File: config.mk
export PLATFORM = asap7
export DESIGN_NAME = seg7_scan_driver
export DESIGN_NICKNAME = d
export VERILOG_FILES = /design/src/rtl/seg7_scan_driver.sv
export SDC_FILE = /design/constraint.sdc
export NUM_CORES = 1
export LEC_CHECK = 0
export ABC_CLOCK_PERIOD_IN_PS = 940
export BUFFER_PORTS_ARGS = -buffer_cell BUFx2_ASAP7_75t_R
export CELL_PAD_IN_SITES_DETAIL_PLACEMENT = 1
export CELL_PAD_IN_SITES_GLOBAL_PLACEMENT = 1
export CORE_ASPECT_RATIO = 1.1
export CORE_MARGIN = 1.2
export CORE_UTILIZATION = 35
export CORNER = TC
export CTS_CLUSTER_DIAMETER = 5
export DETAILED_ROUTE_END_ITERATION = 12
export PLACE_DENSITY = 0.69
export SYNTH_ARGS = -nofsm -noshare
export SYNTH_HDL_FRONTEND = slang
export SYNTH_SLANG_ARGS = --single-unit
File: constraint.sdc
# times in ps, capacitances in fF
create_clock -name fpga_clk -period 940 [get_ports fpga_clk]
set_clock_uncertainty 5 [all_clocks]
set_input_delay 94 -clock fpga_clk [delete_from_list [all_inputs] [get_ports fpga_clk]]
set_output_delay 94 -clock fpga_clk [all_outputs]
set_load 1 [all_outputs]
File: src/rtl/seg7_scan_driver.sv
// Four-digit common-anode 7-segment scan driver fed by an asynchronous packed-BCD count.
// Optional build macro SEG7_BLANK_EN enables leading-zero blanking of digits 3..1.
module seg7_scan_driver #(
  parameter int SCAN_DIV = 100000
) (
  input  logic        fpga_clk,
  input  logic        sys_init_n,
  input  logic [15:0] bcd_int,
  input  logic        disp_en,
  output logic [6:0]  seg_n,
  output logic [3:0]  an_n,
  output logic        frame_tick
);

  localparam int PW = $clog2(SCAN_DIV);
  localparam logic [PW-1:0] TERM_CNT = PW'(SCAN_DIV - 1);

  logic [15:0]   s1_r;
  logic [15:0]   s2_r;
  logic [15:0]   s3_r;
  logic [15:0]   disp_r;
  logic [PW-1:0] presc_r;
  logic [1:0]    idx_r;
  logic [6:0]    seg_n_r;
  logic [3:0]    an_n_r;
  logic          frame_tick_r;

  logic          term_s;
  logic          wrap_s;
  logic          stable_s;
  logic [PW-1:0] presc_next_s;
  logic [1:0]    idx_next_s;
  logic [15:0]   disp_next_s;
  logic [3:0]    nib_s;
  logic          blank_s;
  logic [6:0]    seg_n_next_s;
  logic [3:0]    an_n_next_s;

  // Active-high {g..a} pattern; non-BCD nibbles show a dash.
  function automatic logic [6:0] bcd_to_seg(input logic [3:0] nib);
    logic [6:0] seg;
    case (nib)
      4'd0:    seg = 7'h3F;
      4'd1:    seg = 7'h06;
      4'd2:    seg = 7'h5B;
      4'd3:    seg = 7'h4F;
      4'd4:    seg = 7'h66;
      4'd5:    seg = 7'h6D;
      4'd6:    seg = 7'h7D;
      4'd7:    seg = 7'h07;
      4'd8:    seg = 7'h7F;
      4'd9:    seg = 7'h6F;
      default: seg = 7'h40;
    endcase
    return seg;
  endfunction

`ifdef SEG7_BLANK_EN
  // A digit is a leading zero when it and every more significant digit are 0.
  function automatic logic lead_zero(input logic [15:0] val, input logic [1:0] idx);
    logic z;
    case (idx)
      2'd3:    z = (val[15:12] == 4'd0);
      2'd2:    z = (val[15:8]  == 8'd0);
      2'd1:    z = (val[15:4]  == 12'd0);
      default: z = 1'b0;
    endcase
    return z;
  endfunction
`endif

  // Timebase, digit select and stable-only capture at frame wrap.
  always_comb begin
    term_s       = (presc_r == TERM_CNT);
    wrap_s       = term_s && (idx_r == 2'd3);
    stable_s     = (s2_r == s3_r);
    presc_next_s = presc_r + PW'(1'b1);
    idx_next_s   = idx_r;
    disp_next_s  = disp_r;
    if (term_s) begin
      presc_next_s = '0;
      idx_next_s   = idx_r + 2'd1;
    end else begin
      presc_next_s = presc_r + PW'(1'b1);
    end
    if (wrap_s && stable_s) begin
      disp_next_s = s3_r;
    end else begin
      disp_next_s = disp_r;
    end
  end

  // Segment/anode values for the currently selected digit.
  always_comb begin
    nib_s        = 4'd0;
    blank_s      = 1'b0;
    seg_n_next_s = 7'h7F;
    an_n_next_s  = 4'b1111;
    case (idx_r)
      2'd0:    nib_s = disp_r[3:0];
      2'd1:    nib_s = disp_r[7:4];
      2'd2:    nib_s = disp_r[11:8];
      2'd3:    nib_s = disp_r[15:12];
      default: nib_s = 4'd0;
    endcase
`ifdef SEG7_BLANK_EN
    blank_s = lead_zero(disp_r, idx_r);
`else
    blank_s = 1'b0;
`endif
    if (disp_en) begin
      an_n_next_s = ~(4'b0001 << idx_r);
      if (blank_s) begin
        seg_n_next_s = 7'h7F;
      end else begin
        seg_n_next_s = ~bcd_to_seg(nib_s);
      end
    end else begin
      an_n_next_s  = 4'b1111;
      seg_n_next_s = 7'h7F;
    end
  end

  // State and registered outputs.
  always_ff @(posedge fpga_clk or negedge sys_init_n) begin
    if (!sys_init_n) begin
      s1_r         <= 16'h0000;
      s2_r         <= 16'h0000;
      s3_r         <= 16'h0000;
      disp_r       <= 16'h0000;
      presc_r      <= '0;
      idx_r        <= 2'd0;
      seg_n_r      <= 7'h7F;
      an_n_r       <= 4'b1111;
      frame_tick_r <= 1'b0;
    end else begin
      s1_r         <= bcd_int;
      s2_r         <= s1_r;
      s3_r         <= s2_r;
      disp_r       <= disp_next_s;
      presc_r      <= presc_next_s;
      idx_r        <= idx_next_s;
      seg_n_r      <= seg_n_next_s;
      an_n_r       <= an_n_next_s;
      frame_tick_r <= wrap_s;
    end
  end

  assign seg_n      = seg_n_r;
  assign an_n       = an_n_r;
  assign frame_tick = frame_tick_r;

endmodule

==> impl_results.html, run 1 <==
<table>
<tr><th>Metric</th><th>Value</th></tr>
<tr><th colspan="2">Outcome</th></tr>
<tr><td>Status</td><td>completed</td></tr>
<tr><th colspan="2">Critical path</th></tr>
<tr><td>Critical Path AT</td><td>roughly 410 ps</td></tr>
<tr><td>Crit Path Category</td><td>flop to flop</td></tr>
<tr><td>Endpoint of the lowest-slack register-to-register path</td><td>disp_r[7]</td></tr>
<tr><td>Max FO, Critical Path</td><td>18</td></tr>
<tr><td>Required @ worst endpoint</td><td>982 ps</td></tr>
<tr><td>Kind of end point of the critical path</td><td>flop</td></tr>
<tr><td>R2R Setup Slk</td><td>573 ps</td></tr>
<tr><td>Cell depth of the worst flop-to-flop path</td><td>4</td></tr>
<tr><td>Category of the worst setup path launch point</td><td>flop</td></tr>
<tr><td>Reg-to-reg critical path startpoint</td><td>presc_r[0]</td></tr>
<tr><th colspan="2">Power</th></tr>
<tr><td>Sw frac</td><td>between 20% and 30%</td></tr>
<tr><td>Register share of total power</td><td>52.4%</td></tr>
<tr><td>Internal power</td><td>123 uW</td></tr>
<tr><td>Total net switching power</td><td>47.0 uW</td></tr>
<tr><td>Portion of total power attributed to combinational logic</td><td>7.2%</td></tr>
<tr><td>Share of power burned in the clock network</td><td>~40%</td></tr>
<tr><td>Worst IR Drop VDD</td><td>slightly below 800 uV</td></tr>
<tr><td>Leakage power</td><td>about 0.043 uW</td></tr>
<tr><td>Pwr dens</td><td>2510 nW/um2</td></tr>
<tr><th colspan="2">Timing</th></tr>
<tr><td>Final hold violation count</td><td>0</td></tr>
<tr><td>Unrepaired setup endpoints after global routing</td><td>no</td></tr>
<tr><td>Final setup violation count</td><td>0</td></tr>
<tr><td>Maximum clock frequency</td><td>2730 MHz</td></tr>
<tr><td>Headroom to the max-slew limit</td><td>43.6%</td></tr>
<tr><td>Post-layout minimum cycle time</td><td>approximately 370 ps</td></tr>
<tr><td>Setup Total Neg Slack</td><td>0 ps</td></tr>
<tr><td>Final Cycle Share</td><td>39.0%</td></tr>
<tr><td>Worst-margin pin slew</td><td>180 ps</td></tr>
<tr><td>Worst hold slack after final layout</td><td>between 20 and 25 ps</td></tr>
<tr><td>Final slew viol count</td><td>0</td></tr>
<tr><th colspan="2">Detailed routing</th></tr>
<tr><td>Routed vias/inst</td><td>5.46</td></tr>
<tr><td>Detail Route M4 WL</td><td>~38 um</td></tr>
<tr><td>WL final</td><td>804 um</td></tr>
<tr><td>Detailed-route via count</td><td>between 3,000 and 4,000</td></tr>
<tr><td>Routed length on M3</td><td>around 410 um</td></tr>
<tr><td>M2 layer wirelength in the final routing</td><td>331 um</td></tr>
<tr><td>Initial DRT Pass Iterations</td><td>4</td></tr>
<tr><td>Average wire length per cell after detail routing</td><td>1.41 um</td></tr>
<tr><td>Drt drc</td><td>0</td></tr>
<tr><td>Antenna violation net count after detailed routing</td><td>0</td></tr>
<tr><td>1st-iter DRT viols</td><td>82</td></tr>
<tr><th colspan="2">Logic synthesis</th></tr>
<tr><td>Cell taking the most area after synthesis</td><td>DFFASRHQNx1</td></tr>
<tr><td>Syn. warnings</td><td>1</td></tr>
<tr><td>Number of standard cells after synthesis</td><td>~340</td></tr>
<tr><td>Total of flip-flops plus latches after synthesis</td><td>95</td></tr>
<tr><td>Summed instance area of the synthesized netlist</td><td>57.7 um2</td></tr>
<tr><td>Top cells by area, synth</td><td>DFFASRHQNx1 62%, XOR2x2 6.7%, INVx1 6.4%</td></tr>
<tr><td>Area share of the leading cell type in the synthesized netlist</td><td>about 62%</td></tr>
<tr><td>Cell variety after synth</td><td>23</td></tr>
<tr><td>Mean cell area of the mapped netlist</td><td>about 0.17 um2</td></tr>
<tr><td>Seq/Total Area, Yosys</td><td>between 60% and 70%</td></tr>
<tr><th colspan="2">Clocking</th></tr>
<tr><td>Number of buffers inserted by hold repair at cts</td><td>0</td></tr>
<tr><td>Htree depth</td><td>3</td></tr>
<tr><td>Clock transition time at the flip-flop clock pins of the worst setup and hold paths</td><td>between 20 and 30 ps</td></tr>
<tr><td>Number of buffers on the longest clock path</td><td>2</td></tr>
<tr><td>Clk sink count</td><td>95</td></tr>
<tr><td>Clock tree from TritonCTS</td><td>done</td></tr>
<tr><td>Number of buffers added by the clock tree synthesis step</td><td>9</td></tr>
<tr><td>Post-cts gate resize count</td><td>0</td></tr>
<tr><td>Post-CTS Setup Inserts</td><td>0</td></tr>
<tr><td>Clock root buffer master</td><td>BUFx4</td></tr>
<tr><td>Skew-Pair Late Insertion Delay</td><td>approximately 65 ps</td></tr>
<tr><th colspan="2">Placed design</th></tr>
<tr><td>Final estimated routing congestion in global placement</td><td>0.534</td></tr>
<tr><td>Hpwl dp</td><td>600 um</td></tr>
<tr><td>Count of buffers inserted at the top-level ports</td><td>30</td></tr>
<tr><td>Number of placed instances with taps included</td><td>553</td></tr>
<tr><th colspan="2">Die</th></tr>
<tr><td>Top-Level Pins</td><td>31</td></tr>
<tr><td>Die Ht</td><td>15.9 um</td></tr>
<tr><td>Floorplan die width</td><td>14.6 um</td></tr>
<tr><td>Placement Rows</td><td>49</td></tr>
<tr><td>Effective utilization at floorplan</td><td>35.9%</td></tr>
<tr><td>Placeable Area</td><td>161 um2</td></tr>
<tr><td>Area enclosed by the die boundary</td><td>232 um2</td></tr>
<tr><th colspan="2">Min path</th></tr>
<tr><td>Startpoint of the most critical hold path</td><td>bcd_int[15]</td></tr>
<tr><td>Hold depth</td><td>1</td></tr>
<tr><td>Hold Crit Endpoint</td><td>s1_r[15]</td></tr>
<tr><td>Worst hold-check path type</td><td>primary input to flop</td></tr>
<tr><th colspan="2">Layout</th></tr>
<tr><td>FF/Latch Area</td><td>36.0 um2</td></tr>
<tr><td>Final standard cell count with taps included and fillers excluded</td><td>569</td></tr>
<tr><td>Multi-input gate area</td><td>16.9 um2</td></tr>
<tr><td>Share of cells above drive strength 1</td><td>24.4%</td></tr>
<tr><td>Filler instances</td><td>between 900 and 1,000</td></tr>
<tr><td>Most frequent cells in the layout</td><td>95 x DFFASRHQNx1, 95 x TIEHIx1, 84 x INVx1</td></tr>
<tr><td>Final nets</td><td>485</td></tr>
<tr><td>Post-synthesis to final-layout area growth</td><td>17.3%</td></tr>
<tr><td>Inserted Diodes</td><td>0</td></tr>
<tr><th colspan="2">GRT</th></tr>
<tr><td>First-pass GRT wire length</td><td>1380 um</td></tr>
<tr><td>Number of global-route vias before repair</td><td>around 3,100</td></tr>
<tr><td>Total gr overflow</td><td>0</td></tr>
<tr><td>Overall fraction of global-route tracks in use</td><td>4.59%</td></tr>
<tr><td>Maximum number of pins on one net before global-route repair</td><td>50</td></tr>
<tr><th colspan="2">Flow run</th></tr>
<tr><td>Reported max-cap violation count</td><td>0</td></tr>
</table>
-- layout make-up --
| class | instances | share of cell area [%] |
|---|---|---|
| flip-flops and latches | 95 | 53.2 |
| multi-input cells | 150 | 25.0 |
| tie cells | 95 | 6.14 |
| inverters | 84 | 5.43 |
| well taps | 98 | 4.22 |
| repair buffers | 31 | 3.38 |
| clock buffers | 14 | 2.35 |
| clock inverters | 2 | 0.237 |
-- through the flow --
stage | setup slack, ps | power [uW] | util [%] | instance area [um2]
after floorplan | 601 | 99.3 | - | 61.8
after global placement | 585 | 104 | 41.0 | 65.9
after detailed placement | 579 | 104 | 41.0 | 65.9
after CTS | 574 | 172 | 42.1 | 67.7
after global routing | 563 | 176 | 42.1 | 67.7
final | 573 | 170 | 42.1 | 67.7
-- per-layer routing --
layer | up-vias | part of all wire [%] | GRT usage, %
M7 | - | 0 | 0
M6 | 0 | 0 | 0
M5 | 0 | 2.4 | 1.97
M4 | 18 | 4.7 | 1.39
M3 | 73 | 51 | 9.62
M2 | 1786 | 41 | 9.46
M1 | 1228 | - | -
-- sequential cells by signal (all words and copies together) (netlist names) --
register	cells
frame_tick	1
disp_r	16
idx_r	2
s1_r	16
s3_r	16
an_n	4
seg_n	7
presc_r	17
s2_r	16
-- worst max-delay path, cell delays in order (launching register included) --
cell and delay (ps):
DFFASRHQNx1 79, OR5x1 71, OR5x1 101, NOR3x2 50, OA21x2 35
-- power groups by stage --
stage          clock network [uW]  logic (uW)  registers (uW)
4_1_cts                      70.2        12.3            89.2
3_5_place_dp                    0        12.3            91.9
2_1_floorplan                   0        7.67            91.6
5_1_grt                      73.6        13.3            89.4
3_3_place_gp                    0        12.1            91.8
6_report                     68.7        12.2            89.2
-- Yosys cell counts --
library cell	number
AND2x4	1
NOR2x1	3
AO21x1	9
AND2x2	6
OAI22x1	3
XNOR2x2	3
NAND2x1	12
OAI21x1	10
AND3x1	4
BUFx2	12
BUFx3	2
NOR3x2	1
OR2x2	8
TIEHIx1	1
OR5x1	7
OA21x2	17
XOR2x2	24
OR4x1	22
OA211x2	8
INVx1	84
AO221x1	2
OR3x1	10
DFFASRHQNx1	95
-- worst max path at each step --
stage | slack (ps) | from | cells past startpoint | to
floorplan | 601 | presc_r[0] | 5 | presc_r[16]
CTS | 574 | presc_r[0] | 4 | disp_r[12]
global route | 563 | presc_r[0] | 4 | disp_r[12]
finish | 573 | presc_r[0] | 4 | disp_r[7]
detailed placement | 579 | presc_r[0] | 4 | disp_r[12]
global placement | 585 | presc_r[0] | 4 | disp_r[12]
-- cells by family after synthesis --
| group | share of synthesized area [%] |
|---|---|
| buf+inv | 8.18 |
| flops | 62.4 |
| simple gates | 12.6 |
| compound gates | 9.27 |
| xor+xnor | 7.50 |
| other cells | 0.0758 |
No activity file was read; power rests on OpenSTA's default activity.
==> inputs of run 2 (changes only) <==
ABC_CLOCK_PERIOD_IN_PS = 310   (was 940)
PLACE_DENSITY = 0.71   (was 0.69)
clock period = 310 ps   (was 940 ps; I/O delays follow)
==> run 2 against run 1 <==
Against the previous run:
- critical path depth increased by 2
- combinational power increased to 4.1 times the previous value
- setup slack got worse by 570 ps
- clock-buffer cell count decreased by 4
- critical endpoint is now disp_r[13]
- via count increased by 13%
- register-to-register slack got worse by 570 ps
- total power increased to 3.0 times the previous value
- sequential share of layout area decreased by 5.1 points
- clock power increased to 2.8 times the previous value
- largest cell class unchanged
- worst hold slack got worse by 15 ps
==> impl_results.html, run 2 (same netlist as run 1, synthesis figures left out) <==
<table>
<tr><th>Metric</th><th>Value</th></tr>
<tr><th colspan="2">Outcome</th></tr>
<tr><td>Status</td><td>completed</td></tr>
<tr><th colspan="2">Placed design</th></tr>
<tr><td>Area after detailed placement</td><td>slightly below 70 um2</td></tr>
<tr><td>Final estimated routing congestion in global placement</td><td>0.554</td></tr>
<tr><td>Count of buffers inserted at the top-level ports</td><td>30</td></tr>
<tr><td>Hpwl dp</td><td>roughly 630 um</td></tr>
<tr><th colspan="2">Layout</th></tr>
<tr><td>Post-synthesis to final-layout area growth</td><td>29.7%</td></tr>
<tr><td>Inserted Diodes</td><td>0</td></tr>
<tr><td>Most frequent cells in the layout</td><td>95 x DFFASRHQNx1, 95 x TIEHIx1, 84 x INVx1, 84 x BUFx2, 24 x XOR2x2</td></tr>
<tr><td>Filler instances</td><td>1,045</td></tr>
<tr><td>Final instance area</td><td>74.8 um2</td></tr>
<tr><td>Final nets</td><td>570</td></tr>
<tr><td>Register ranked first by flip-flop count</td><td>presc_r</td></tr>
<tr><td>Max reg flops</td><td>17</td></tr>
<tr><td>Share of cells above drive strength 1</td><td>36.5%</td></tr>
<tr><th colspan="2">Power</th></tr>
<tr><td>Pwr dens</td><td>6850 nW/um2</td></tr>
<tr><td>Register share of total power</td><td>52.6%</td></tr>
<tr><td>Sw frac</td><td>30.9%</td></tr>
<tr><td>Leakage power</td><td>0.0545 uW</td></tr>
<tr><td>Share of power burned in the clock network</td><td>37.6%</td></tr>
<tr><td>Total net switching power</td><td>158 uW</td></tr>
<tr><td>Portion of total power attributed to combinational logic</td><td>roughly a tenth</td></tr>
<tr><td>Worst IR Drop VDD</td><td>1870 uV</td></tr>
<tr><td>Internal power</td><td>354 uW</td></tr>
<tr><th colspan="2">Critical path</th></tr>
<tr><td>Required @ worst endpoint</td><td>355 ps</td></tr>
<tr><td>Crit Path Category</td><td>flop to flop</td></tr>
<tr><td>Max FO, Critical Path</td><td>8</td></tr>
<tr><td>Critical Path AT</td><td>354 ps</td></tr>
<tr><td>Category of the worst setup path launch point</td><td>flop</td></tr>
<tr><td>Kind of end point of the critical path</td><td>flop</td></tr>
<tr><th colspan="2">Detailed routing</th></tr>
<tr><td>Detail Route M4 WL</td><td>roughly 57 um</td></tr>
<tr><td>Routed vias/inst</td><td>about 5.4</td></tr>
<tr><td>Detailed-route via count</td><td>3,506</td></tr>
<tr><td>Highest metal layer with signal wires</td><td>M5</td></tr>
<tr><td>Routed length on M3</td><td>about 520 um</td></tr>
<tr><td>M2 layer wirelength in the final routing</td><td>336 um</td></tr>
<tr><td>WL final</td><td>939 um</td></tr>
<tr><td>Antenna violation net count after detailed routing</td><td>0</td></tr>
<tr><td>Initial DRT Pass Iterations</td><td>3</td></tr>
<tr><td>Drt drc</td><td>0</td></tr>
<tr><td>1st-iter DRT viols</td><td>57</td></tr>
<tr><td>Average wire length per cell after detail routing</td><td>about 1.4 um</td></tr>
<tr><th colspan="2">Timing</th></tr>
<tr><td>Maximum clock frequency</td><td>between 3000 and 4000 MHz</td></tr>
<tr><td>Unrepaired setup endpoints after global routing</td><td>yes</td></tr>
<tr><td>Headroom to the max-slew limit</td><td>60.8%</td></tr>
<tr><td>Final slew viol count</td><td>0</td></tr>
<tr><td>Post-layout minimum cycle time</td><td>309 ps</td></tr>
<tr><td>Final setup violation count</td><td>0</td></tr>
<tr><td>Worst-margin pin slew</td><td>between 100 and 150 ps</td></tr>
<tr><td>Final hold violation count</td><td>0</td></tr>
<tr><td>Worst hold slack after final layout</td><td>6.37 ps</td></tr>
<tr><td>Final Cycle Share</td><td>99.8%</td></tr>
<tr><th colspan="2">Clocking</th></tr>
<tr><td>Clock transition time at the flip-flop clock pins of the worst setup and hold paths</td><td>about 29 ps</td></tr>
<tr><td>Number of buffers added by the clock tree synthesis step</td><td>9</td></tr>
<tr><td>Number of buffers on the longest clock path</td><td>2</td></tr>
<tr><td>Clk sink count</td><td>95</td></tr>
<tr><td>Htree depth</td><td>3</td></tr>
<tr><td>Clock tree from TritonCTS</td><td>done</td></tr>
<tr><td>Skew-Pair Late Insertion Delay</td><td>67 ps</td></tr>
<tr><td>Clock root buffer master</td><td>BUFx4</td></tr>
<tr><th colspan="2">GRT</th></tr>
<tr><td>Total gr overflow</td><td>0</td></tr>
<tr><td>Overall fraction of global-route tracks in use</td><td>5.37%</td></tr>
<tr><td>Number of global-route vias before repair</td><td>3,635</td></tr>
<tr><td>Maximum number of pins on one net before global-route repair</td><td>39</td></tr>
<tr><td>First-pass GRT wire length</td><td>1600 um</td></tr>
<tr><th colspan="2">Die</th></tr>
<tr><td>Area enclosed by the die boundary</td><td>232 um2</td></tr>
<tr><td>Effective utilization at floorplan</td><td>between 30% and 40%</td></tr>
<tr><td>Top-Level Pins</td><td>31</td></tr>
<tr><td>Placement Rows</td><td>49</td></tr>
<tr><td>Die Ht</td><td>between 15 and 20 um</td></tr>
<tr><td>Floorplan die width</td><td>14.6 um</td></tr>
<tr><td>Placeable Area</td><td>between 150 and 200 um2</td></tr>
<tr><th colspan="2">Flow run</th></tr>
<tr><td>Reported max-cap violation count</td><td>0</td></tr>
<tr><th colspan="2">Min path</th></tr>
<tr><td>Worst hold-check path type</td><td>primary input to flop</td></tr>
</table>
-- run 2: area by class of cell --
cell class	count	area, um2	share of cell area [%]
Timing Repair Buffer	115	9.32	12.4
Sequential cell	95	36.0	48.1
Clock inverter	6	0.554	0.740
Tap cell	98	2.86	3.82
Inverter	84	3.67	4.91
Clock buffer	10	0.991	1.32
Multi-Input combinational cell	151	17.3	23.1
Tie cell	95	4.16	5.55
-- run 2: timing repair --
action | CTS | global route
hold buffers | 54 | 0
resized for setup | 0 | 10
hold endpoints to repair | 44 | 0
pin swaps | 2 | 21
setup endpoints to repair | 9 | 20
setup buffers | 1 | 4
cloned | 0 | 2
-- run 2: path summary, 6_finish.rpt --
| kind | startpoint | endpoint | slack [ps] | depth (start not counted) |
|---|---|---|---|---|
| min in group asynchronous | sys_init_n | an_n[0] | 15 | 4 |
| setup / recovery | presc_r[15] | disp_r[13] | 0.7 | 6 |
| hold / removal | bcd_int[7] | s1_r[7] | 6 | 4 |
| hold reg to reg | s1_r[10] | s2_r[10] | 39 | 1 |
| setup reg to reg | presc_r[15] | disp_r[13] | 0.7 | 6 |
| max in group asynchronous | sys_init_n | disp_r[12] | 197 | 5 |
-- run 2: metal layers --
layer	up-vias	global-route usage [%]
M1	1399	-
M2	2005	10.1
M3	85	12.0
M4	17	1.92
M5	0	2.07
M6	0	0
M7	-	0
-- run 2: through the flow --
step | util [%] | setup WS, ps | total power [uW] | TNS, ps | instances
3_5_place_dp | 42.4 | 1.50 | 316 | 0 | 577
3_3_place_gp | 42.4 | 4.10 | 316 | 0 | 577
2_1_floorplan | - | -22.8 | 301 | -22.8 | 438
6_report | 46.6 | 0.671 | 513 | 0 | 654
4_1_cts | 45.9 | 0.0989 | 516 | 0 | 648
5_1_grt | 46.6 | -7.79 | 532 | -57.0 | 654
-- run 2: power by group through the flow --
stage	sequential [uW]	clock, uW	combinational (uW)
6_report	270	193	50.1
3_5_place_dp	278	0	37.9
5_1_grt	271	208	53.9
2_1_floorplan	278	0	23.2
4_1_cts	270	196	49.2
3_3_place_gp	278	0	37.5
-- run 2: worst max-delay path, stage by stage (launching register included) --
cell	delay, ps
DFFASRHQNx1	65
OR2x2	27
OR5x1	41
OR5x2	75
BUFx6f	28
NOR3x2	21
OA21x2	29
==> inputs of run 3 (changes only) <==
CORE_MARGIN = 1   (was 1.2)
==> run 3 against run 2 <==
Against the previous run:
- register-to-register slack improved by 4 ps
- sequential share of layout area rose by 0.38 points
- via count fell by 0.11%
- setup slack improved by 3.8 ps
- worst hold slack got worse by 3.7 ps
- maximum frequency rose by 1.3%
- largest power group unchanged
- cell area fell by 0.78%
- core utilization fell by 0.57 points
- first-iteration DRC count rose by 44%
- die area fell by 5.2%
- highest routed layer unchanged
==> impl_results.html, run 3 (same netlist as run 1, synthesis figures left out) <==
<table>
<tr><th>Metric</th><th>Value</th></tr>
<tr><th colspan="2">Placed design</th></tr>
<tr><td>Number of placed instances with taps included</td><td>578</td></tr>
<tr><td>Final estimated routing congestion in global placement</td><td>~0.54</td></tr>
<tr><td>Hpwl dp</td><td>628 um</td></tr>
<tr><td>Count of buffers inserted at the top-level ports</td><td>30</td></tr>
<tr><th colspan="2">Layout</th></tr>
<tr><td>Final nets</td><td>567</td></tr>
<tr><td>Max reg flops</td><td>17</td></tr>
<tr><td>Register ranked first by flip-flop count</td><td>presc_r</td></tr>
<tr><td>Most frequent cells in the layout</td><td>95 x DFFASRHQNx1, 95 x TIEHIx1, 84 x INVx1</td></tr>
<tr><td>Share of cells above drive strength 1</td><td>35.7%</td></tr>
<tr><td>Inserted Diodes</td><td>0</td></tr>
<tr><td>Post-synthesis to final-layout area growth</td><td>28.6%</td></tr>
<tr><td>Filler instances</td><td>1,007</td></tr>
<tr><td>Final standard cell count with taps included and fillers excluded</td><td>650</td></tr>
<tr><th colspan="2">GRT</th></tr>
<tr><td>Overall fraction of global-route tracks in use</td><td>between 5 and 6%</td></tr>
<tr><td>First-pass GRT wire length</td><td>1650 um</td></tr>
<tr><td>Number of global-route vias before repair</td><td>3,603</td></tr>
<tr><td>Maximum number of pins on one net before global-route repair</td><td>48</td></tr>
<tr><td>Total gr overflow</td><td>0</td></tr>
<tr><th colspan="2">Die</th></tr>
<tr><td>Top-Level Pins</td><td>31</td></tr>
<tr><td>Floorplan die width</td><td>between 10 and 15 um</td></tr>
<tr><td>Placement Rows</td><td>49</td></tr>
<tr><td>Placeable Area</td><td>roughly 160 um2</td></tr>
<tr><td>Area enclosed by the die boundary</td><td>220 um2</td></tr>
<tr><td>Effective utilization at floorplan</td><td>35.8%</td></tr>
<tr><td>Die Ht</td><td>15.5 um</td></tr>
<tr><th colspan="2">Detailed routing</th></tr>
<tr><td>Drt drc</td><td>0</td></tr>
<tr><td>1st-iter DRT viols</td><td>82</td></tr>
<tr><td>Highest metal layer with signal wires</td><td>M5</td></tr>
<tr><td>Routed length on M3</td><td>522 um</td></tr>
<tr><td>Average wire length per cell after detail routing</td><td>about 1.5 um</td></tr>
<tr><td>Antenna violation net count after detailed routing</td><td>0</td></tr>
<tr><td>Routed vias/inst</td><td>5.39</td></tr>
<tr><td>Detail Route M4 WL</td><td>roughly 65 um</td></tr>
<tr><td>M2 layer wirelength in the final routing</td><td>between 300 and 400 um</td></tr>
<tr><td>Initial DRT Pass Iterations</td><td>3</td></tr>
<tr><td>WL final</td><td>952 um</td></tr>
<tr><td>Detailed-route via count</td><td>3,502</td></tr>
<tr><th colspan="2">Critical path</th></tr>
<tr><td>Ordered cell list for the critical path</td><td>OR2x2 -&gt; OR5x1 -&gt; OR5x2 -&gt; NOR3x2 -&gt; OA21x2</td></tr>
<tr><td>Critical path's largest stage delay</td><td>73 ps</td></tr>
<tr><td>Slowest library cell on the worst path</td><td>OR5x2</td></tr>
<tr><td>CP delay by family, top</td><td>simple AND/OR/NAND/NOR gates</td></tr>
<tr><td>Category of the worst setup path launch point</td><td>flop</td></tr>
<tr><td>Crit Path Category</td><td>flop to flop</td></tr>
<tr><td>Max FO, Critical Path</td><td>16</td></tr>
<tr><td>Critical Path AT</td><td>349 ps</td></tr>
<tr><td>Required @ worst endpoint</td><td>353 ps</td></tr>
<tr><td>Buffering stage count on the worst path with inverters included</td><td>0</td></tr>
<tr><td>Kind of end point of the critical path</td><td>flop</td></tr>
<tr><th colspan="2">Outcome</th></tr>
<tr><td>Status</td><td>completed</td></tr>
<tr><th colspan="2">Clocking</th></tr>
<tr><td>Htree depth</td><td>3</td></tr>
<tr><td>Number of buffers on the longest clock path</td><td>2</td></tr>
<tr><td>Skew-Pair Late Insertion Delay</td><td>65 ps</td></tr>
<tr><td>Number of buffers added by the clock tree synthesis step</td><td>9</td></tr>
<tr><td>Clock transition time at the flip-flop clock pins of the worst setup and hold paths</td><td>28 ps</td></tr>
<tr><td>Clk sink count</td><td>95</td></tr>
<tr><td>Clock root buffer master</td><td>BUFx4</td></tr>
<tr><td>Clock tree from TritonCTS</td><td>done</td></tr>
<tr><th colspan="2">Timing</th></tr>
<tr><td>Unrepaired setup endpoints after global routing</td><td>yes</td></tr>
<tr><td>Final setup violation count</td><td>0</td></tr>
<tr><td>Headroom to the max-slew limit</td><td>about three fifths</td></tr>
<tr><td>Final hold violation count</td><td>0</td></tr>
<tr><td>Final slew viol count</td><td>0</td></tr>
<tr><td>Post-layout minimum cycle time</td><td>305 ps</td></tr>
<tr><td>Setup Total Neg Slack</td><td>0 ps</td></tr>
<tr><td>Final Cycle Share</td><td>98.5%</td></tr>
<tr><td>Worst-margin pin slew</td><td>123 ps</td></tr>
<tr><td>Worst hold slack after final layout</td><td>2.66 ps</td></tr>
<tr><td>Maximum clock frequency</td><td>approximately 3300 MHz</td></tr>
<tr><th colspan="2">Power</th></tr>
<tr><td>Leakage power</td><td>0.0537 uW</td></tr>
<tr><td>Total Power Consumption</td><td>517 uW</td></tr>
<tr><td>Pwr dens</td><td>6960 nW/um2</td></tr>
<tr><td>Worst IR Drop VDD</td><td>2000 uV</td></tr>
<tr><th colspan="2">Min path</th></tr>
<tr><td>Worst hold-check path type</td><td>primary input to flop</td></tr>
<tr><th colspan="2">Flow run</th></tr>
<tr><td>Reported max-cap violation count</td><td>0</td></tr>
</table>
## run 3: cell count changes in the layout (fill, tap and decap cells not counted), sizes merged
cell / before / now
INV: 90 / 88
BUF: 125 / 124
NOR3: 2 / 1
## run 3: power breakdown
group / switching (uW) / total (uW) / internal (uW)
sequential: 5.77 / 270 / 264
clock: 121 / 197 / 75.9
combinational: 26.3 / 49.9 / 23.5
## run 3: final cells by class
cell class | count | area, um2 | share of cell area (%)
timing repair buffer | 113 | 9.04 | 12.2
multi-input combinational | 150 | 17.0 | 22.8
tie | 95 | 4.16 | 5.60
inverter | 84 | 3.67 | 4.95
tap | 98 | 2.86 | 3.85
clock inverter | 4 | 0.365 | 0.491
sequential | 95 | 36.0 | 48.5
clock buffer | 11 | 1.20 | 1.61
## run 3: routing by layer
layer / vias to the layer above / GRT usage, %
M1: 1392 / -
M2: 1989 / 11.8
M3: 106 / 12.6
M4: 15 / 1.92
M5: 0 / 1.95
M6: 0 / 0
M7: - / 0
## run 3: tightest hold or removal path, cell delays in order
cell and delay [ps]:
BUFx2 13, BUFx2 17, AND3x1 22, INVx1 7
## run 3: path summary, 6_finish.rpt
path | start | to | slack [ps] | cells past startpoint
max | presc_r[16] | disp_r[12] | 5 | 5
min | disp_en | an_n[0] | 3 | 4
max reg2reg | presc_r[16] | disp_r[12] | 5 | 5
min reg2reg | s1_r[6] | s2_r[6] | 38 | 1
max in group asynchronous | sys_init_n | presc_r[13] | 195 | 5
min in group asynchronous | sys_init_n | seg_n[6] | 15 | 4
## run 3: timing repair
| action | in CTS | in global routing |
|---|---|---|
| setup buffers | 1 | 2 |
| endpoints found under the setup margin | 14 | 16 |
| hold buffers | 53 | 0 |
| gates cloned | 0 | 1 |
| pin swaps | 3 | 9 |
| gates resized for setup | 0 | 6 |
| hold endpoints to repair | 51 | 0 |
## run 3: through the flow
| stage | area (um2) | utilization [%] | setup WS [ps] |
|---|---|---|---|
| 3_3_place_gp | 68.4 | 42.3 | 3.34 |
| 3_5_place_dp | 68.4 | 42.3 | -0.0804 |
| 2_1_floorplan | 61.9 | - | -22.8 |
| 6_report | 74.3 | 46.0 | 4.51 |
| 5_1_grt | 74.3 | 46.0 | -3.41 |
| 4_1_cts | 73.9 | 45.7 | 1.81 |
